The PDK used here is ASAP7 with modified .lib files: the timing, capacitance and power values were changed, while the .lef, .gds and wire RC files are unchanged. All results below are for the modified .lib, and differ from what the original PDK gives.

==> src/rtl/multicycle_control_unit_if.sv <==
// Bundle of datapath inputs and control outputs between the VMI multicycle
// controller (master) and the datapath/memory side (slave).
interface multicycle_control_unit_if #(
    parameter int OPCODE_W = 8
);
    // Memory handshake: memReq stays high for the whole access and memWrite
    // qualifies it as a store. A one-cycle memReady pulse while memReq is high
    // completes the access. memReady is ignored when memReq is low.
    logic [OPCODE_W-1:0] opcode;
    logic                zero;
    logic                memReady;

    logic                pcWrite;
    logic [1:0]          pcSrc;
    logic                irWrite;
    logic                regWrite;
    logic                aluSrcA;
    logic                aluSrcB;
    logic [1:0]          aluControl;
    logic [1:0]          resultSrc;
    logic                memReq;
    logic                memWrite;
    logic                retire;
    logic                trap;
    logic [1:0]          trapCause;

    modport master (
        input  opcode, zero, memReady,
        output pcWrite, pcSrc, irWrite, regWrite, aluSrcA, aluSrcB,
               aluControl, resultSrc, memReq, memWrite, retire, trap, trapCause
    );

    modport slave (
        output opcode, zero, memReady,
        input  pcWrite, pcSrc, irWrite, regWrite, aluSrcA, aluSrcB,
               aluControl, resultSrc, memReq, memWrite, retire, trap, trapCause
    );
endinterface

==> src/rtl/multicycle_control_unit.sv <==
// Multicycle VMI controller: sequences fetch/decode/execute/memory/branch,
// times out stalled memory accesses and traps on illegal opcodes.
module multicycle_control_unit #(
    parameter int OPCODE_W        = 8,
    parameter int MEM_TIMEOUT     = 15,
    parameter bit TRAP_ON_ILLEGAL = 1'b1
) (
    input  logic                      clk,
    input  logic                      reset_n,
    multicycle_control_unit_if.master bus,
    output logic [2:0]                dbgState
);

    typedef enum logic [2:0] {
        IDLE   = 3'd0,
        FETCH  = 3'd1,
        DECODE = 3'd2,
        EXEC   = 3'd3,
        MEM_RD = 3'd4,
        MEM_WR = 3'd5,
        BRANCH = 3'd6,
        TRAP   = 3'd7
    } stateType;

    localparam logic [4:0] OP_NOP   = 5'h00;
    localparam logic [4:0] OP_ADD_R = 5'h01;
    localparam logic [4:0] OP_ADD_I = 5'h02;
    localparam logic [4:0] OP_SUB_R = 5'h03;
    localparam logic [4:0] OP_SUB_I = 5'h04;
    localparam logic [4:0] OP_AND_R = 5'h05;
    localparam logic [4:0] OP_AND_I = 5'h06;
    localparam logic [4:0] OP_OR_R  = 5'h07;
    localparam logic [4:0] OP_OR_I  = 5'h08;
    localparam logic [4:0] OP_MOV_R = 5'h09;
    localparam logic [4:0] OP_MOV_I = 5'h0A;
    localparam logic [4:0] OP_LDR   = 5'h0B;
    localparam logic [4:0] OP_STR   = 5'h0C;
    localparam logic [4:0] OP_B     = 5'h0D;
    localparam logic [4:0] OP_BEQ   = 5'h0E;
    localparam logic [4:0] OP_BNE   = 5'h0F;
    localparam logic [4:0] OP_BL    = 5'h10;
    localparam logic [4:0] OP_BRN   = 5'h11;

    localparam logic [1:0] ALU_ADD = 2'b00;
    localparam logic [1:0] ALU_SUB = 2'b01;
    localparam logic [1:0] ALU_AND = 2'b10;
    localparam logic [1:0] ALU_OR  = 2'b11;

    localparam logic [1:0] PC_PLUS1  = 2'b00;
    localparam logic [1:0] PC_BRANCH = 2'b01;
    localparam logic [1:0] PC_REG    = 2'b10;

    localparam logic [1:0] RES_MEM  = 2'b01;
    localparam logic [1:0] RES_LINK = 2'b10;

    localparam logic [1:0] CAUSE_ILLEGAL = 2'b01;
    localparam logic [1:0] CAUSE_TIMEOUT = 2'b10;

    localparam int CNT_W = $clog2(MEM_TIMEOUT + 1);

    stateType         state, nextState;
    logic [CNT_W-1:0] waitCnt, waitCntNext;
    logic [1:0]       trapCause, trapCauseNext;

    logic [4:0] op5;
    logic       legal;
    logic       timedOut;

    logic       pcWrite;
    logic [1:0] pcSrc;
    logic       irWrite;
    logic       regWrite;
    logic       aluSrcA;
    logic       aluSrcB;
    logic [1:0] aluControl;
    logic [1:0] resultSrc;
    logic       memReq;
    logic       memWrite;
    logic       retire;
    logic       trap;

    assign op5      = bus.opcode[4:0];
    // Any bit above the 5-bit opcode space makes the instruction illegal.
    assign legal    = ((bus.opcode >> 5) == '0) && (op5 <= OP_BRN);
    assign timedOut = (waitCnt == CNT_W'(MEM_TIMEOUT));

    always_ff @(posedge clk or negedge reset_n) begin
        if (!reset_n) begin
            state     <= IDLE;
            waitCnt   <= '0;
            trapCause <= 2'b00;
        end else begin
            state     <= nextState;
            waitCnt   <= waitCntNext;
            trapCause <= trapCauseNext;
        end
    end

    always_comb begin
        nextState     = state;
        waitCntNext   = '0;
        trapCauseNext = trapCause;
        pcWrite       = 1'b0;
        pcSrc         = PC_PLUS1;
        irWrite       = 1'b0;
        regWrite      = 1'b0;
        aluSrcA       = 1'b0;
        aluSrcB       = 1'b0;
        aluControl    = ALU_ADD;
        resultSrc     = 2'b00;
        memReq        = 1'b0;
        memWrite      = 1'b0;
        retire        = 1'b0;
        trap          = 1'b0;

        case (state)
            IDLE: nextState = FETCH;

            // The wait counter only survives while an access keeps waiting,
            // so every entry into a memory state starts it from zero.
            FETCH: begin
                memReq = 1'b1;
                if (bus.memReady) begin
                    irWrite   = 1'b1;
                    pcWrite   = 1'b1;
                    nextState = DECODE;
                end else if (timedOut) begin
                    nextState     = TRAP;
                    trapCauseNext = CAUSE_TIMEOUT;
                end else begin
                    waitCntNext = waitCnt + 1'b1;
                end
            end

            DECODE: begin
                if (!legal) begin
                    if (TRAP_ON_ILLEGAL) begin
                        nextState     = TRAP;
                        trapCauseNext = CAUSE_ILLEGAL;
                    end else begin
                        retire    = 1'b1;
                        nextState = FETCH;
                    end
                end else begin
                    case (op5)
                        OP_NOP: begin
                            retire    = 1'b1;
                            nextState = FETCH;
                        end
                        OP_LDR:  nextState = MEM_RD;
                        OP_STR:  nextState = MEM_WR;
                        OP_B, OP_BEQ, OP_BNE, OP_BL, OP_BRN: nextState = BRANCH;
                        default: nextState = EXEC;
                    endcase
                end
            end

            EXEC: begin
                regWrite  = 1'b1;
                retire    = 1'b1;
                nextState = FETCH;
                case (op5)
                    OP_ADD_I: aluSrcB = 1'b1;
                    OP_SUB_R: aluControl = ALU_SUB;
                    OP_SUB_I: begin
                        aluControl = ALU_SUB;
                        aluSrcB    = 1'b1;
                    end
                    OP_AND_R: aluControl = ALU_AND;
                    OP_AND_I: begin
                        aluControl = ALU_AND;
                        aluSrcB    = 1'b1;
                    end
                    OP_OR_R: aluControl = ALU_OR;
                    OP_OR_I: begin
                        aluControl = ALU_OR;
                        aluSrcB    = 1'b1;
                    end
                    OP_MOV_R: aluSrcA = 1'b1;
                    OP_MOV_I: begin
                        aluSrcA = 1'b1;
                        aluSrcB = 1'b1;
                    end
                    default: aluControl = ALU_ADD;
                endcase
            end

            MEM_RD: begin
                aluSrcB = 1'b1;
                memReq  = 1'b1;
                if (bus.memReady) begin
                    regWrite  = 1'b1;
                    resultSrc = RES_MEM;
                    retire    = 1'b1;
                    nextState = FETCH;
                end else if (timedOut) begin
                    nextState     = TRAP;
                    trapCauseNext = CAUSE_TIMEOUT;
                end else begin
                    waitCntNext = waitCnt + 1'b1;
                end
            end

            MEM_WR: begin
                aluSrcB  = 1'b1;
                memReq   = 1'b1;
                memWrite = 1'b1;
                if (bus.memReady) begin
                    retire    = 1'b1;
                    nextState = FETCH;
                end else if (timedOut) begin
                    nextState     = TRAP;
                    trapCauseNext = CAUSE_TIMEOUT;
                end else begin
                    waitCntNext = waitCnt + 1'b1;
                end
            end

            BRANCH: begin
                retire    = 1'b1;
                nextState = FETCH;
                case (op5)
                    OP_B: begin
                        pcWrite = 1'b1;
                        pcSrc   = PC_BRANCH;
                    end
                    OP_BEQ: begin
                        aluControl = ALU_SUB;
                        pcWrite    = bus.zero;
                        pcSrc      = PC_BRANCH;
                    end
                    OP_BNE: begin
                        aluControl = ALU_SUB;
                        pcWrite    = ~bus.zero;
                        pcSrc      = PC_BRANCH;
                    end
                    OP_BL: begin
                        pcWrite   = 1'b1;
                        pcSrc     = PC_BRANCH;
                        regWrite  = 1'b1;
                        resultSrc = RES_LINK;
                    end
                    OP_BRN: begin
                        pcWrite = 1'b1;
                        pcSrc   = PC_REG;
                    end
                    default: pcSrc = PC_PLUS1;
                endcase
            end

            TRAP: begin
                trap      = 1'b1;
                nextState = TRAP;
            end

            default: nextState = IDLE;
        endcase
    end

    assign bus.pcWrite    = pcWrite;
    assign bus.pcSrc      = pcSrc;
    assign bus.irWrite    = irWrite;
    assign bus.regWrite   = regWrite;
    assign bus.aluSrcA    = aluSrcA;
    assign bus.aluSrcB    = aluSrcB;
    assign bus.aluControl = aluControl;
    assign bus.resultSrc  = resultSrc;
    assign bus.memReq     = memReq;
    assign bus.memWrite   = memWrite;
    assign bus.retire     = retire;
    assign bus.trap       = trap;
    assign bus.trapCause  = trapCause;
    assign dbgState       = state;

endmodule
==> src/flat_wrapper.sv <==
// flat-port wrapper written by rule: the top's interface ports become plain ports
module multicycle_control_unit_flat 
#(
    parameter int OPCODE_W        = 8,
    parameter int MEM_TIMEOUT     = 15,
    parameter bit TRAP_ON_ILLEGAL = 1'b1
)
  (clk, reset_n, dbgState, bus_opcode, bus_zero, bus_memReady, bus_pcWrite, bus_pcSrc, bus_irWrite, bus_regWrite, bus_aluSrcA, bus_aluSrcB, bus_aluControl, bus_resultSrc, bus_memReq, bus_memWrite, bus_retire, bus_trap, bus_trapCause);
  multicycle_control_unit_if #(.OPCODE_W(OPCODE_W)) bus_i ();
  input  logic clk;
  input  logic reset_n;
  output logic [2:0] dbgState;
  input wire logic [$bits(bus_i.opcode)-1:0] bus_opcode;
  input wire logic [$bits(bus_i.zero)-1:0] bus_zero;
  input wire logic [$bits(bus_i.memReady)-1:0] bus_memReady;
  output wire logic [$bits(bus_i.pcWrite)-1:0] bus_pcWrite;
  output wire logic [$bits(bus_i.pcSrc)-1:0] bus_pcSrc;
  output wire logic [$bits(bus_i.irWrite)-1:0] bus_irWrite;
  output wire logic [$bits(bus_i.regWrite)-1:0] bus_regWrite;
  output wire logic [$bits(bus_i.aluSrcA)-1:0] bus_aluSrcA;
  output wire logic [$bits(bus_i.aluSrcB)-1:0] bus_aluSrcB;
  output wire logic [$bits(bus_i.aluControl)-1:0] bus_aluControl;
  output wire logic [$bits(bus_i.resultSrc)-1:0] bus_resultSrc;
  output wire logic [$bits(bus_i.memReq)-1:0] bus_memReq;
  output wire logic [$bits(bus_i.memWrite)-1:0] bus_memWrite;
  output wire logic [$bits(bus_i.retire)-1:0] bus_retire;
  output wire logic [$bits(bus_i.trap)-1:0] bus_trap;
  output wire logic [$bits(bus_i.trapCause)-1:0] bus_trapCause;
  assign bus_i.opcode = bus_opcode;
  assign bus_i.zero = bus_zero;
  assign bus_i.memReady = bus_memReady;
  assign bus_pcWrite = bus_i.pcWrite;
  assign bus_pcSrc = bus_i.pcSrc;
  assign bus_irWrite = bus_i.irWrite;
  assign bus_regWrite = bus_i.regWrite;
  assign bus_aluSrcA = bus_i.aluSrcA;
  assign bus_aluSrcB = bus_i.aluSrcB;
  assign bus_aluControl = bus_i.aluControl;
  assign bus_resultSrc = bus_i.resultSrc;
  assign bus_memReq = bus_i.memReq;
  assign bus_memWrite = bus_i.memWrite;
  assign bus_retire = bus_i.retire;
  assign bus_trap = bus_i.trap;
  assign bus_trapCause = bus_i.trapCause;
  multicycle_control_unit #(.OPCODE_W(OPCODE_W), .MEM_TIMEOUT(MEM_TIMEOUT), .TRAP_ON_ILLEGAL(TRAP_ON_ILLEGAL)) u_core (.clk(clk), .reset_n(reset_n), .bus(bus_i), .dbgState(dbgState));
endmodule
==> config.mk <==
export PLATFORM = asap7
export DESIGN_NAME = multicycle_control_unit_flat
export DESIGN_NICKNAME = d
export VERILOG_FILES = /design/src/rtl/multicycle_control_unit_if.sv /design/src/rtl/multicycle_control_unit.sv /design/src/flat_wrapper.sv
export SDC_FILE = /design/constraint.sdc
export NUM_CORES = 1
export LEC_CHECK = 0
export CAP_MARGIN = 20
export CORE_AREA = 1 1 6.6 6.8
export CORNER = TC
export DETAILED_ROUTE_END_ITERATION = 8
export DIE_AREA = 0 0 7.6 7.8
export DONT_BUFFER_PORTS = 1
export MAX_ROUTING_LAYER = M5
export PLACE_DENSITY = 0.59
export SLEW_MARGIN = 10
export SYNTH_ARGS = -nofsm -noshare
export SYNTH_HDL_FRONTEND = slang
export SYNTH_SLANG_ARGS = --single-unit
export TC_NLDM_LIB_FILES = /design/modified/asap7sc7p5t_AO_RVT_TT_nldm_211120.lib /design/modified/asap7sc7p5t_INVBUF_RVT_TT_nldm_220122.lib /design/modified/asap7sc7p5t_OA_RVT_TT_nldm_211120.lib /design/modified/asap7sc7p5t_SIMPLE_RVT_TT_nldm_211120.lib /design/modified/asap7sc7p5t_SEQ_RVT_TT_nldm_220123.lib
==> constraint.sdc <==
# times in ps, capacitances in fF
create_clock -name clk -period 390 [get_ports clk]
set_input_delay 78 -clock clk [delete_from_list [all_inputs] [get_ports clk]]
set_output_delay 78 -clock clk [all_outputs]
set_load 5 [all_outputs]
==> asap7_excerpts/config.mk <==
# Excerpt of asap7/config.mk
# The design's config.mk overrides what is set with ?=.
export DONT_USE_CELLS          = *x1p*_ASAP7* *xp*_ASAP7*
export DONT_USE_CELLS          += SDF* ICG*
export IO_PLACER_H             ?= M4
export IO_PLACER_V             ?= M5
export PLACE_DENSITY ?= 0.60
export MIN_ROUTING_LAYER       ?= M2
export MIN_CLK_ROUTING_LAYER   ?= M4
export MAX_ROUTING_LAYER       ?= M7
==> asap7_excerpts/tech.lef <==
# Excerpt of asap7/lef/asap7_tech_1x_201209.lef
LAYER M2
  TYPE ROUTING ;
  DIRECTION HORIZONTAL ;
  WIDTH 0.018 ;
  PITCH 0.045 0.036 ;
END M2
LAYER M3
  TYPE ROUTING ;
  DIRECTION VERTICAL ;
  PITCH 0.036 ;
  WIDTH 0.018 ;
END M3
LAYER M4
  TYPE ROUTING ;
  DIRECTION HORIZONTAL ;
  PITCH 0.048 ;
  WIDTH 0.024 ;
END M4
LAYER M5
  TYPE ROUTING ;
  DIRECTION VERTICAL ;
  PITCH 0.048 ;
  WIDTH 0.024 ;
END M5
LAYER M6
  TYPE ROUTING ;
  DIRECTION HORIZONTAL ;
  PITCH 0.064 ;
  WIDTH 0.032 ;
END M6
LAYER M7
  TYPE ROUTING ;
  DIRECTION VERTICAL ;
  PITCH 0.064 ;
  WIDTH 0.032 ;
  TYPE ROUTING ;
  DIRECTION VERTICAL ;
END M7
# Excerpt of asap7/lef/asap7sc7p5t_28_R_1x_220121a.lef
SITE asap7sc7p5t
  CLASS CORE ;
  SIZE 0.054 BY 0.270 ;
END asap7sc7p5t
==> asap7_excerpts/setRC.tcl <==
# Excerpt of asap7/setRC.tcl
# Resistance in kohm and capacitance in fF, per um of wire. Final timing uses extracted values instead.
set_layer_rc -layer M2 -resistance 4.62311E-02 -capacitance 1.84542E-01
set_layer_rc -layer M3 -resistance 3.63251E-02 -capacitance 1.53955E-01
set_layer_rc -layer M4 -resistance 2.03083E-02 -capacitance 1.89434E-01
set_layer_rc -layer M5 -resistance 1.93005E-02 -capacitance 1.71593E-01
set_layer_rc -layer M6 -resistance 1.18619E-02 -capacitance 1.76146E-01
set_layer_rc -layer M7 -resistance 1.25311E-02 -capacitance 1.47030E-01
set_wire_rc -signal -resistance 3.23151E-02 -capacitance 1.73323E-01
set_wire_rc -clock -resistance 5.13971E-02 -capacitance 1.44549E-01
==> asap7_excerpts/modified/cells.lib <==
/* modified .lib (not the original values) */
/* Excerpt of the modified library that the flow read. It holds, for a selection of cell families,
   the type with the most total area after synthesis of the first run. It also covers part of the
   worst setup path after layout of the first run. Some of that path's arcs have their delay table,
   with only the index points near the path's slews and loads. Of an arc's conditions, only those
   that set its delay on the path are kept. The other tables are samples, cut to their first index
   points. Units and nominal conditions, the same in each file, are given once. Everything else is
   left out. */
/* /design/modified/asap7sc7p5t_AO_RVT_TT_nldm_211120.lib (modified) */
library (asap7sc7p5t_AO_RVT_TT_nldm_211120) {
  delay_model : table_lookup;
  capacitive_load_unit (1,ff);
  leakage_power_unit : "1pW";
  time_unit : "1ps";
  voltage_unit : "1V";
  input_threshold_pct_fall : 50;
  input_threshold_pct_rise : 50;
  nom_voltage : 0.7;
  output_threshold_pct_fall : 50;
  output_threshold_pct_rise : 50;
  slew_lower_threshold_pct_fall : 10;
  slew_lower_threshold_pct_rise : 10;
  slew_upper_threshold_pct_fall : 90;
  slew_upper_threshold_pct_rise : 90;
  lu_table_template (delay_template_7x7_x1) {
    variable_1 : input_net_transition;
    variable_2 : total_output_net_capacitance;
  }
  power_lut_template (power_template_7x7_x1) {
    variable_1 : input_transition_time;
    variable_2 : total_output_net_capacitance;
  }
  cell (AO21x1_ASAP7_75t_R) {
    area : 0.08748;
    leakage_power () {
      value : 165.013;
    }
    pin (Y) {
      direction : output;
      function : "(A1 * A2) + (B)";
      timing () {
        related_pin : "A1";
        timing_sense : positive_unate;
        timing_type : combinational;
        cell_rise (delay_template_7x7_x1) {
          index_1 ("5, 10, 20");
          index_2 ("0.72, 1.44, 2.88");
          values ( \
            "18.5114, 22.1447, 28.7467", \
            "19.7414, 23.3729, 29.9689", \
            "22.0008, 25.6362, 32.2456" \
          );
        }
      }
      internal_power () {
        related_pin : "B";
        when : "(!A1 * !A2)";
        rise_power (power_template_7x7_x1) {
          index_1 ("5, 10, 20");
          index_2 ("0.72, 1.44");
          values ( \
            "0.0849005, 0.0883058", \
            "0.0814061, 0.0846191", \
            "0.0779822, 0.0806901" \
          );
        }
      }
    }
    pin (A1) {
      direction : input;
      capacitance : 0.43926;
    }
    pin (A2) {
      direction : input;
      capacitance : 0.450316;
    }
    pin (B) {
      direction : input;
      capacitance : 0.450882;
    }
  }
}
/* /design/modified/asap7sc7p5t_INVBUF_RVT_TT_nldm_220122.lib (modified) */
library (asap7sc7p5t_INVBUF_RVT_TT_nldm_211120) {
  lu_table_template (delay_template_7x7_x1) {
    variable_1 : input_net_transition;
    variable_2 : total_output_net_capacitance;
  }
  cell (BUFx2_ASAP7_75t_R) {
    area : 0.0729;
    leakage_power () {
      value : 278.309;
    }
    pin (Y) {
      direction : output;
      function : "A";
      timing () {
        related_pin : "A";
        timing_sense : positive_unate;
        timing_type : combinational;
        cell_rise (delay_template_7x7_x1) {
          index_1 ("5, 10");
          index_2 ("1.44, 2.88, 5.76");
          values ( \
            "23.8233, 28.4876, 36.8927", \
            "26.3241, 30.8904, 39.4495" \
          );
        }
      }
    }
    pin (A) {
      direction : input;
      capacitance : 0.427423;
    }
  }
  cell (INVx1_ASAP7_75t_R) {
    area : 0.04374;
    leakage_power () {
      value : 62.4137;
    }
    pin (Y) {
      direction : output;
      function : "!A";
      timing () {
        related_pin : "A";
        timing_sense : negative_unate;
        timing_type : combinational;
        cell_rise (delay_template_7x7_x1) {
          index_1 ("5, 10");
          index_2 ("0.72, 1.44, 2.88");
          values ( \
            "9.04837, 12.892, 20.4039", \
            "11.3962, 15.2168, 22.6799" \
          );
        }
      }
    }
    pin (A) {
      direction : input;
      capacitance : 0.663323;
    }
  }
}
/* /design/modified/asap7sc7p5t_OA_RVT_TT_nldm_211120.lib (modified) */
library (asap7sc7p5t_OA_RVT_TT_nldm_211120) {
  lu_table_template (delay_template_7x7_x1) {
    variable_1 : input_net_transition;
    variable_2 : total_output_net_capacitance;
  }
  cell (OA211x2_ASAP7_75t_R) {
    area : 0.11664;
    leakage_power () {
      value : 185.382;
    }
    pin (Y) {
      direction : output;
      function : "(A1 * B * C) + (A2 * B * C)";
      timing () {
        related_pin : "C";
        timing_sense : positive_unate;
        timing_type : combinational;
        when : "(A1 * A2 * B)";
        cell_fall (delay_template_7x7_x1) {
          index_1 ("5, 10, 20");
          index_2 ("1.44, 2.88");
          values ( \
            "50.3279, 55.8426", \
            "52.5611, 58.1079", \
            "57.2614, 62.8022" \
          );
        }
      }
    }
    pin (A1) {
      direction : input;
      capacitance : 0.409997;
    }
    pin (A2) {
      direction : input;
      capacitance : 0.434203;
    }
    pin (B) {
      direction : input;
      capacitance : 0.330802;
    }
    pin (C) {
      direction : input;
      capacitance : 0.339741;
    }
  }
}
/* /design/modified/asap7sc7p5t_SIMPLE_RVT_TT_nldm_211120.lib (modified) */
library (asap7sc7p5t_SIMPLE_RVT_TT_nldm_211120) {
  lu_table_template (delay_template_7x7_x1) {
    variable_1 : input_net_transition;
    variable_2 : total_output_net_capacitance;
  }
  power_lut_template (power_template_7x7_x1) {
    variable_1 : input_transition_time;
    variable_2 : total_output_net_capacitance;
  }
  cell (AND2x2_ASAP7_75t_R) {
    area : 0.08748;
    pin (Y) {
      direction : output;
      function : "(A * B)";
      timing () {
        related_pin : "B";
        timing_sense : positive_unate;
        timing_type : combinational;
        cell_fall (delay_template_7x7_x1) {
          index_1 ("20, 40");
          index_2 ("1.44, 2.88");
          values ( \
            "21.4478, 24.1682", \
            "27.1327, 29.9475" \
          );
        }
      }
    }
    pin (A) {
      direction : input;
      capacitance : 0.420494;
    }
    pin (B) {
      direction : input;
      capacitance : 0.4579;
    }
  }
  cell (AND3x1_ASAP7_75t_R) {
    area : 0.08748;
    leakage_power () {
      value : 210.588;
    }
    pin (Y) {
      direction : output;
      function : "(A * B * C)";
      internal_power () {
        related_pin : "C";
        rise_power (power_template_7x7_x1) {
          index_1 ("5, 10");
          index_2 ("0.72, 1.44");
          values ( \
            "0.0961498, 0.100344", \
            "0.092988, 0.09699" \
          );
        }
      }
    }
    pin (A) {
      direction : input;
      capacitance : 0.513087;
    }
    pin (B) {
      direction : input;
      capacitance : 0.481123;
    }
    pin (C) {
      direction : input;
      capacitance : 0.480492;
    }
  }
  cell (MAJx2_ASAP7_75t_R) {
    area : 0.13122;
    leakage_power () {
      value : 401.148;
    }
    pin (Y) {
      direction : output;
      function : "(A * B) + (A * C) + (B * C)";
      timing () {
        related_pin : "A";
        timing_sense : positive_unate;
        timing_type : combinational;
        cell_rise (delay_template_7x7_x1) {
          index_1 ("5, 10, 20");
          index_2 ("1.44, 2.88");
          values ( \
            "20.9342, 24.649", \
            "22.3593, 26.0666", \
            "25.4841, 29.1769" \
          );
        }
      }
    }
    pin (A) {
      direction : input;
      capacitance : 0.45419;
    }
    pin (B) {
      direction : input;
      capacitance : 0.85706;
    }
    pin (C) {
      direction : input;
      capacitance : 0.728848;
    }
  }
  cell (NAND2x1_ASAP7_75t_R) {
    area : 0.08748;
    leakage_power () {
      value : 193.419;
    }
    pin (Y) {
      direction : output;
      function : "(!A) + (!B)";
      timing () {
        related_pin : "A";
        timing_sense : negative_unate;
        timing_type : combinational;
        cell_rise (delay_template_7x7_x1) {
          index_1 ("5, 10");
          index_2 ("0.72, 1.44, 2.88");
          values ( \
            "11.1035, 14.2752, 20.4614", \
            "12.939, 16.2148, 22.3803" \
          );
        }
      }
    }
    pin (A) {
      direction : input;
      capacitance : 1.0793;
    }
    pin (B) {
      direction : input;
      capacitance : 1.07946;
    }
  }
  cell (NOR2x1_ASAP7_75t_R) {
    area : 0.08748;
    leakage_power () {
      value : 180.538;
    }
    pin (Y) {
      direction : output;
      function : "(!A * !B)";
      timing () {
        related_pin : "B";
        timing_sense : negative_unate;
        timing_type : combinational;
        cell_fall (delay_template_7x7_x1) {
          index_1 ("40, 80");
          index_2 ("0.72, 1.44, 2.88");
          values ( \
            "15.2783, 19.5744, 26.2043", \
            "20.1884, 25.9605, 35.1044" \
          );
        }
      }
    }
    pin (A) {
      direction : input;
      capacitance : 0.831129;
    }
    pin (B) {
      direction : input;
      capacitance : 0.844259;
    }
  }
  cell (OR3x1_ASAP7_75t_R) {
    area : 0.08748;
    leakage_power () {
      value : 160.034;
    }
    pin (Y) {
      direction : output;
      function : "(A) + (B) + (C)";
      timing () {
        related_pin : "A";
        timing_sense : positive_unate;
        timing_type : combinational;
        cell_fall (delay_template_7x7_x1) {
          index_1 ("10, 20, 40");
          index_2 ("2.88, 5.76");
          values ( \
            "55.1795, 70.8381", \
            "59.5182, 75.188", \
            "68.0563, 83.6839" \
          );
        }
      }
    }
    pin (A) {
      direction : input;
      capacitance : 0.644745;
    }
    pin (B) {
      direction : input;
      capacitance : 0.602838;
    }
    pin (C) {
      direction : input;
      capacitance : 0.603149;
    }
  }
  cell (TIEHIx1_ASAP7_75t_R) {
    area : 0.04374;
    leakage_power () {
      value : 1.31525;
    }
    pin (H) {
      direction : output;
      function : "1";
    }
  }
  cell (XOR2x2_ASAP7_75t_R) {
    area : 0.16038;
    leakage_power () {
      value : 428.338;
    }
    pin (Y) {
      direction : output;
      function : "(A * !B) + (!A * B)";
      timing () {
        related_pin : "A";
        timing_sense : positive_unate;
        timing_type : combinational;
        when : "!B";
        cell_rise (delay_template_7x7_x1) {
          index_1 ("5, 10, 20");
          index_2 ("1.44, 2.88, 5.76");
          values ( \
            "32.4762, 37.9841, 47.4236", \
            "34.1769, 39.681, 49.1203", \
            "37.3304, 42.8088, 52.2152" \
          );
        }
      }
    }
    pin (A) {
      direction : input;
      capacitance : 0.84717;
    }
    pin (B) {
      direction : input;
      capacitance : 0.894269;
    }
  }
}
/* /design/modified/asap7sc7p5t_SEQ_RVT_TT_nldm_220123.lib (modified) */
library (asap7sc7p5t_SEQ_RVT_TT_nldm_220123) {
  lu_table_template (delay_template_7x7) {
    variable_1 : input_net_transition;
    variable_2 : total_output_net_capacitance;
  }
  power_lut_template (passive_power_template_7x1) {
    variable_1 : input_transition_time;
  }
  cell (DFFASRHQNx1_ASAP7_75t_R) {
    area : 0.37908;
    leakage_power () {
      value : 378.007;
    }
    pin (QN) {
      direction : output;
      function : "IQN";
      timing () {
        related_pin : "CLK";
        timing_sense : non_unate;
        timing_type : rising_edge;
        cell_rise (delay_template_7x7) {
          index_1 ("20, 40");
          index_2 ("2.88, 5.76, 11.52");
          values ( \
            "60.9817, 73.2514, 94.3915", \
            "65.8312, 78.1043, 99.2235" \
          );
        }
      }
    }
    pin (CLK) {
      direction : input;
      capacitance : 0.356432;
      internal_power () {
        when : "(!D * !RESETN * !SETN * !QN)";
        rise_power (passive_power_template_7x1) {
          index_1 ("5, 10, 20");
          values ( \
            "0.368479, 0.364469, 0.357735" \
          );
        }
      }
    }
    pin (D) {
      direction : input;
      capacitance : 0.432493;
    }
    pin (RESETN) {
      direction : input;
      capacitance : 0.569638;
    }
    pin (SETN) {
      direction : input;
      capacitance : 0.831176;
    }
    ff (IQN,IQNN) {
      clear : "!SETN";
      clocked_on : "CLK";
      next_state : "!D";
      preset : "!RESETN";
    }
  }
}
The following results are with the modified .lib, not the original.
# Cells and area after synthesis of the first run, for the excerpt's cell types
synth_cells_by_type:
  columns: ["lib_cell", "n", "area_um2"]
  rows:
  - ["DFFASRHQNx1", 9, 3.412]
  - ["AND3x1", 11, 0.962]
  - ["AND2x2", 10, 0.875]
  - ["AO21x1", 9, 0.787]
  - ["INVx1", 12, 0.525]
  - ["OR3x1", 6, 0.525]
  - ["XOR2x2", 3, 0.481]
  - ["OA211x2", 4, 0.467]
  - ["BUFx2", 6, 0.437]
  - ["NOR2x1", 5, 0.437]
  - ["NAND2x1", 4, 0.350]
  - ["MAJx2", 1, 0.131]
  - ["TIEHIx1", 1, 0.044]
  - ["other types (19)", 34, 3.937]
  - ["all cells", 115, 13.370]

# Worst setup path after layout of the first run, arc by arc
# Loads are pin plus wire capacitance. Wire resistance can move a delay away from a plain table lookup.
layout_path_start:
  path_kind: "register -> output"
  launch_clock_arrival_ps: 52.7
layout_arcs:
  columns: ["lib_cell", "arc", "edges", "input_wire_delay_ps", "input_slew_ps", "fanout", "load_cap_fF", "cell_delay_ps", "out_arrival_ps"]
  rows:
  - ["DFFASRHQNx1", "CLK -> QN", "rise -> rise", 0.0, 24.0, 8, 6.29, 76.0, 128.7]
  - ["NOR2x1", "B -> Y", "rise -> fall", 0.3, 60.4, 2, 1.07, 20.2, 149.3]
  - ["AND2x2", "B -> Y", "fall -> fall", 0.1, 20.9, 4, 2.15, 23.0, 172.3]
  - ["OA211x2", "C -> Y", "fall -> fall", 0.2, 12.1, 2, 1.39, 53.3, 225.8]
  - ["OR3x1", "A -> Y", "fall -> fall", 0.1, 20.5, 1, 5.11, 71.6, 297.5]
layout_capture:
  arrival_time_ps: 297.9
  required_ps: 312.0
  slack_ps: 14.1

The following results are with the modified .lib, not the original.
==> flow_summary.yaml, run 1 <==
outcome:
  status: "complete, no violations"
routing:
  wl_um: 276
  antenna_left: 0
  dr.first_iter.drc_count: 36
  drc: 0
  wl_m3_um: 117
  drtPass1Iterations: 2
  vias: 1035
  routed_via_density: 6.429
  wl_m4_um: 34
  m2_length_um: 112
  wl_per_cell_um: 1.714
cts:
  root_buffer: "BUFx2"
  clk_pin_slew_worst_paths_ps: 24
  cts_buffer_depth: 2
  h-tree-depth: 1
  cts_tree: "built"
  cts_sinks: 9
  insertion_delay_ps: 53
  cts_made_buffers: 3
timing:
  rsz0062_at_grt: "no"
  fin_tns_setup_ps: 0
  min_period_ps: 375.9
  fmax_mhz: 2660
  report.final.slew_viol_count: 0
  max_slew_margin_pct: 74.82
  finalCritPeriodShare_pct: 96.39
  hold_violations: 0
  tightest_slew_ps: 80.57
  setup_viol_count_final: 0
  setup_ws_ps: 14.08
  finClkSkew_ps: 2.929
  holdWs_ps: 30.56
placement:
  io_buffers: 0
  dp.cells: 156
  gp_congestion: 0.5359
  pre_cts_slack_ps: 74.99
  hpwl_um: 224.1
die:
  die_h_um: 7.800
  start_util_pct: 42.39
  ios: 32
  core_sq_um: 31.54
  rows: 21
  die-area_sq_um: 59.28
  die_w_um: 7.600
finish:
  drive_gt1_share_pct: 31.09
  fin_util_pct: 46.46
  nets: 132
  final_cell_mix: "INVx1, AND3x1, AND2x2"
  n_antenna_cell: 0
  final_common_cell: "INVx1"
  instances_no_fill: 161
  areaGrowthSynthToFinish_pct: 9.595
logic_synthesis:
  syn_inst: 115
  synth_top_cell_by_area: "DFFASRHQNx1"
  ys_top_cells_by_area: "DFFASRHQNx1, AND3x1, AND2x2"
  syn-cell-area_sq_um: 13.37
  synthAdderAreaFrac_pct: 0.9815
  yosysUniqueCellTypes: 32
  avgSynthCellArea_sq_um: 0.1163
  yosysSeqAreaShare_pct: 25.52
  yosysWarnings: 1
  synth-compound-area-share_pct: 24.21
  synthSimpleGateAreaFrac_pct: 32.50
  synth_comb_area_leader: "simple AND/OR/NAND/NOR gates"
  ys_seq_elements: 9
  yosys.area_share.xor_xnor_pct: 3.599
  synth_top_area_share_pct: 25.52
power:
  power_density_mw_per_mm2: 11510
  p_leak_nw: 17.51
  max-vdd-ir-drop_uv: 5200
setup_path:
  cp-end-kind: "primary output"
  worst_ep_required_time_ps: 312
  crit_path_cell_trace: "NOR2x1, AND2x2, OA211x2, OR3x1"
  worstSetupPathType: "register to primary output"
  critPathSlowestCell: "DFFASRHQNx1"
  critPathLaunchType: "register"
  critPathMaxStageDelay_ps: 76
  arrival_ps: 298
  worst-path-max-fanout: 8
  ff2ff_setup_slack_ps: 117
global_routing:
  grt_max_degree: 11
  grt_pass1_wl_um: 434
  grt_pass1_vias: 978
  grt_util_all_layers_pct: 7.456
  grt_remaining_overflow: 0
min_path:
  holdCritPathClass: "input pin to async pin"
run:
  maxCapViolCount: 0
==> critical path, delay by kind of cell, from the launching register on <==
kind | cells | cell delay (ps)
AOI/OAI and AO/OA | 1 | 53
DFF | 1 | 76
and+or+nand+nor | 3 | 115
==> sequential cells by signal, summed over array words and instances (netlist names) <==
register	count
u_core.waitCnt	4
u_core.bus.trapCause	2
u_core.dbgState	3
==> cell usage after synthesis (all sizes together) <==
library cell  number
AND5               2
NOR2               5
NAND2              4
XOR2               3
AOI21              1
DFFASRHQN          9
AO22               1
OA31               1
AND4               4
OAI21              2
AND2              10
OA21               3
AO32               2
OR4                1
OR3                7
AO21              10
INV               13
AOI22              2
OA211              4
AND3              11
AOI211             2
OR2                3
TIEHI              1
BUF               13
MAJ                1
==> through the flow <==
step / instance area, sq um / total power [mW]
after floorplan: 13.72 / 0.1448
after global placement: 14.16 / 0.1479
after detailed placement: 14.16 / 0.1477
after CTS: 14.58 / 0.1694
after global routing: 14.65 / 0.1748
final: 14.65 / 0.1687
==> cells by family after synthesis <==
group                    count (synthesis)
adder cells (fa/ha/maj)                  1
other                                    1
AND/OR/NAND/NOR                         47
flip-flops                               9
AO/OA/AOI/OAI                           28
buffers and inverters                   26
XOR/XNOR                                 3
==> report_power, final <==
group / total (mW) / internal [mW] / switching [mW] / leakage, nW
Combinational: 0.0975 / 0.0367 / 0.0607 / 14.6
Clock: 0.0221 / 0.0135 / 0.00860 / 1.04
Sequential: 0.0491 / 0.0398 / 0.00938 / 1.91
Total: 0.169 / 0.0900 / 0.0787 / 17.5
==> worst paths after layout <==
kind	from	endpoint	cells past startpoint
worst min-delay path	reset_n	u_core.bus.trapCause[1]$_DFFE_PN0P_	1
worst max register to register	u_core.waitCnt[0]$_DFF_PN0_	u_core.bus.trapCause[1]$_DFFE_PN0P_	4
worst max-delay path	u_core.dbgState[2]$_DFF_PN0_	bus_pcWrite	4
worst min register to register	u_core.bus.trapCause[1]$_DFFE_PN0P_	u_core.bus.trapCause[1]$_DFFE_PN0P_	1
max in group asynchronous	reset_n	u_core.bus.trapCause[0]$_DFFE_PN0P_	1
min in group clk	bus_memReady	u_core.bus.trapCause[1]$_DFFE_PN0P_	2
==> layer usage <==
layer | vias to the layer above | GRT usage, % | part of all wire [%]
M1 | 393 | - | -
M2 | 552 | 13.20 | 41
M3 | 76 | 10.27 | 42
M4 | 14 | 3.308 | 12
M5 | 0 | 1.384 | 4.0
M6 | 0 | - | 0
M7 | - | - | 0
==> cell type report <==
cell class	instances	area [sq um]
multi-input combinational	79	8.194
tie	9	0.3937
inverter	13	0.5832
fill	172	16.88
sequential	9	3.412
timing repair buffer	5	0.4228
tap	42	1.225
clock buffer	4	0.4228
==> timing repair <==
item | 4_1_cts | 5_1_grt
resized for setup | 0 | 0
setup buffers | 0 | 0
endpoints found under the hold margin | 0 | 9
hold buffers | 0 | 1
Note: power is estimated with default switching activity, not from simulation.
==> inputs of run 2 (changes only) <==
- PLACE_DENSITY: 0.59 -> 0.62
The following results are with the modified .lib, not the original.
==> flow_summary.yaml, run 2 (synthesis gave the netlist of run 1 again) <==
finish:
  nets: 133
  regArea_sq_um: 3.412
  areaGrowthSynthToFinish_pct: 9.269
  largest_register_ffs: 4
  drive_gt1_share_pct: 31.67
  multi_input_area_sq_um: 8.194
  final_cell_mix: "INVx1, AND3x1, AND2x2"
  regMostFlops: "u_core.waitCnt"
  fillers: 183
  n_antenna_cell: 0
  final_common_cell: "INVx1"
placement:
  gp_congestion: 0.5412
  io_buffers: 0
  hpwl_um: 228.9
global_routing:
  grt_pass1_wl_um: 433
  grt_max_degree: 11
  grt_pass1_vias: 967
  grt_util_all_layers_pct: 7.315
  grt_remaining_overflow: 0
run:
  maxCapViolCount: 0
die:
  ios: 32
  core_sq_um: 31.54
  die-area_sq_um: 59.28
  die_w_um: 7.600
  start_util_pct: 42.39
  die_h_um: 7.800
  rows: 21
routing:
  vias: 1004
  wl_per_cell_um: 1.673
  drc: 0
  antenna_left: 0
  routed_via_density: 6.198
  dr.first_iter.drc_count: 21
  wl_um: 271
  drtPass1Iterations: 2
power:
  max-vdd-ir-drop_uv: 3871
  power_density_mw_per_mm2: 11060
  totalPowerFinal_mw: 0.1615
  p_leak_nw: 17.42
timing:
  fin_tns_setup_ps: 0
  finClkSkew_ps: 3.137
  tightest_slew_ps: 80.58
  fmax_mhz: 2661
  min_period_ps: 375.7
  rsz0062_at_grt: "no"
  max_slew_margin_pct: 74.82
  finalCritPeriodShare_pct: 96.34
  hold_violations: 0
  setup_viol_count_final: 0
  report.final.slew_viol_count: 0
cts:
  cts-resized-gates: 0
  clk_pin_slew_worst_paths_ps: 22
  cts_made_buffers: 3
  cts_buffer_depth: 2
  cts_setup_buffers: 0
  insertion_delay_ps: 52
  cts_tree: "built"
  h-tree-depth: 1
  cts_sinks: 9
  root_buffer: "BUFx2"
outcome:
  status: "complete, no violations"
min_path:
  holdCritPathClass: "input pin to async pin"
setup_path:
  arrival_ps: 298
  worst-path-max-fanout: 8
  critPathLaunchType: "register"
  cp-end-kind: "primary output"
  ff2ff_setup_slack_ps: 118
  worst_ep_required_time_ps: 312
  worstSetupPathType: "register to primary output"
run 2: what timing repair did:
item	4_1_cts	5_1_grt
endpoints found under the hold margin	0	9
endpoints found under the setup margin	0	0
hold buffers	0	1
run 2: layout make-up:
cell class                 count  share of cell area, %
clock buffer                   4                  1.996
inverter                      13                  3.992
tie                            9                  2.695
sequential                     9                  23.35
multi-input combinational     79                  56.09
tap                           42                  8.383
timing repair buffer           6                  3.493
run 2: worst max-delay path, stage by stage (launching register included):
cell and delay, ps:
DFFASRHQNx1 76, NOR2x1 20, AND2x2 23, OA211x2 53, OR3x1 72
run 2: path summary, 6_finish.rpt:
path | startpoint | endpoint | depth (start not counted)
worst max-delay path | u_core.dbgState[2]$_DFF_PN0_ | bus_pcWrite | 4
worst min-delay path | reset_n | u_core.waitCnt[3]$_DFF_PN0_ | 1
worst max register to register | u_core.waitCnt[0]$_DFF_PN0_ | u_core.bus.trapCause[1]$_DFFE_PN0P_ | 4
worst min register to register | u_core.bus.trapCause[1]$_DFFE_PN0P_ | u_core.bus.trapCause[1]$_DFFE_PN0P_ | 1
max in group asynchronous | reset_n | u_core.waitCnt[0]$_DFF_PN0_ | 1
min in group clk | bus_memReady | u_core.bus.trapCause[1]$_DFFE_PN0P_ | 2
run 2: per-stage QoR:
stage               std cells  utilization (%)  hold WS [ps]  setup slack (ps)  instance area [sq um]
finish                    162            46.32         29.97             14.26                  14.61
global route              162            46.32         29.12             5.511                  14.61
CTS                       161            46.09         2.015             14.91                  14.54
detailed placement        157            45.17         51.71             74.31                  14.24
global placement          157            45.17         50.36             75.34                  14.24
floorplan                 123                -         48.53             28.21                  13.72
run 2: per-layer routing:
metal | GRT usage (%) | share of wire (%) | wire length [um] | vias up
M1 | - | - | - | 395
M7 | - | 0 | 0 | -
M4 | 1.172 | 5.2 | 14 | 24
M2 | 10.21 | 34 | 93 | 535
M6 | - | 0 | 0 | 0
M5 | 2.986 | 8.9 | 24 | 0
M3 | 12.87 | 51 | 139 | 50
run 2: report_power, final:
part | total, mW | leakage (nW) | switching [mW] | internal [mW]
clock | 0.0150 | 0.557 | 0.00755 | 0.00747
sequential | 0.0502 | 1.91 | 0.0104 | 0.0398
combinational | 0.0963 | 14.9 | 0.0597 | 0.0366
total | 0.162 | 17.4 | 0.0776 | 0.0839
==> inputs of run 3 (changes only) <==
- CORE_AREA: 1 1 6.6 6.8 -> 1 1 6.9 7.1
- DIE_AREA: 0 0 7.6 7.8 -> 0 0 7.9 8.1
- PLACE_DENSITY: 0.62 -> 0.58
The following results are with the modified .lib, not the original.
==> flow_summary.yaml, run 3 (synthesis gave the netlist of run 1 again) <==
outcome:
  status: "complete, no violations"
routing:
  wl_per_cell_um: 1.774
  antenna_left: 0
  wl_um: 291
  vias: 1039
  drc: 0
  drtPass1Iterations: 2
  routed_via_density: 6.335
  dr.first_iter.drc_count: 9
cts:
  cts_setup_buffers: 0
  root_buffer: "BUFx2"
  h-tree-depth: 1
  insertion_delay_ps: 52
  cts_buffer_depth: 2
  cts_sinks: 9
  clk_pin_slew_worst_paths_ps: 22
  cts_tree: "built"
  cts_made_buffers: 3
finish:
  fillers: 188
  areaGrowthSynthToFinish_pct: 9.705
  drive_gt1_share_pct: 31.67
  largest_register_ffs: 4
  final_common_cell: "INVx1"
  n_antenna_cell: 0
  regArea_sq_um: 3.412
  nets: 133
  regMostFlops: "u_core.waitCnt"
  multi_input_area_sq_um: 8.194
  final_cell_mix: "INVx1, AND3x1, AND2x2"
  instances_no_fill: 164
timing:
  fin_tns_setup_ps: 0
  tightest_slew_ps: 82.28
  max_slew_margin_pct: 74.29
  rsz0062_at_grt: "no"
  finClkSkew_ps: 3.029
  min_period_ps: 375.7
  setup_viol_count_final: 0
  hold_violations: 0
  finalCritPeriodShare_pct: 96.34
  fmax_mhz: 2661
  report.final.slew_viol_count: 0
global_routing:
  grt_pass1_wl_um: 463
  grt_util_all_layers_pct: 7.465
  grt_pass1_vias: 997
  grt_remaining_overflow: 0
  grt_max_degree: 14
setup_path:
  rr_worst_depth: 4
  crit_path_start: "u_core.dbgState[2]$_DFF_PN0_"
  r2r_start: "u_core.waitCnt[0]$_DFF_PN0_"
  ff2ff_setup_slack_ps: 117
  worstSetupPathType: "register to primary output"
  worst_ep_required_time_ps: 312
  arrival_ps: 298
  cp-end-kind: "primary output"
  critPathLaunchType: "register"
  r2r-end: "u_core.bus.trapCause[0]$_DFFE_PN0P_"
  worst-path-max-fanout: 8
die:
  ios: 32
  die-area_sq_um: 63.99
  core_sq_um: 34.64
  rows: 22
  start_util_pct: 38.59
  die_h_um: 8.100
  die_w_um: 7.900
placement:
  dp.cells: 159
  gp_congestion: 0.5922
  hpwl_um: 233.9
  io_buffers: 0
power:
  totalPowerFinal_mw: 0.1626
  power_density_mw_per_mm2: 11090
  p_leak_nw: 17.42
  max-vdd-ir-drop_uv: 6477
run:
  maxCapViolCount: 0
min_path:
  holdCritPathClass: "input pin to async pin"
-- run 3: cell counts in the layout (fill, tap and decap cells not counted) --
No cell type changed its count.
-- run 3: worst max-delay path by stage --
stage | endpoint | cells after the start
floorplan | bus_pcWrite | 6
global placement | bus_pcWrite | 4
detailed placement | bus_pcWrite | 4
CTS | bus_pcWrite | 4
global route | bus_pcWrite | 4
finish | bus_pcWrite | 4
-- run 3: area by class of cell --
class | count | area share [%]
timing repair buffer | 6 | 3.479
clock buffer | 4 | 1.988
inverter | 13 | 3.976
tie | 9 | 2.684
multi-input combinational | 79 | 55.86
sequential | 9 | 23.26
tap | 44 | 8.748
-- run 3: critical path, stage by stage (launching register included) --
cell and delay (ps):
DFFASRHQNx1 75, NOR2x1 21, AND2x2 23, OA211x2 53, OR3x1 72
-- run 3: metal layers --
| metal | vias up | track usage, % | wire, um |
|---|---|---|---|
| M1 | 395 | - | - |
| M2 | 575 | 13.67 | 119 |
| M3 | 53 | 9.818 | 128 |
| M4 | 16 | 1.750 | 24 |
| M5 | 0 | 3.230 | 19 |
| M6 | 0 | - | 0 |
| M7 | - | - | 0 |
-- run 3: stage by stage --
step / hold slack [ps] / setup slack [ps] / cell area (sq um) / util, %
finish: 30.46 / 14.27 / 14.67 / 42.34
CTS: 0.6802 / 12.44 / 14.59 / 42.13
global route: 28.42 / 2.205 / 14.67 / 42.34
detailed placement: 50.54 / 73.49 / 14.30 / 41.29
floorplan: 48.53 / 28.21 / 13.72 / -
global placement: 50.40 / 75.68 / 14.30 / 41.29
-- run 3: power breakdown --
group / switching, mW / internal (mW)
logic: 0.0627 / 0.0366
clock network: 0.00768 / 0.00747
registers: 0.00834 / 0.0398
-- run 3: what timing repair did --
action	4_1_cts	5_1_grt
resized for setup	0	0
endpoints found under the hold margin	0	9
hold buffers	0	1
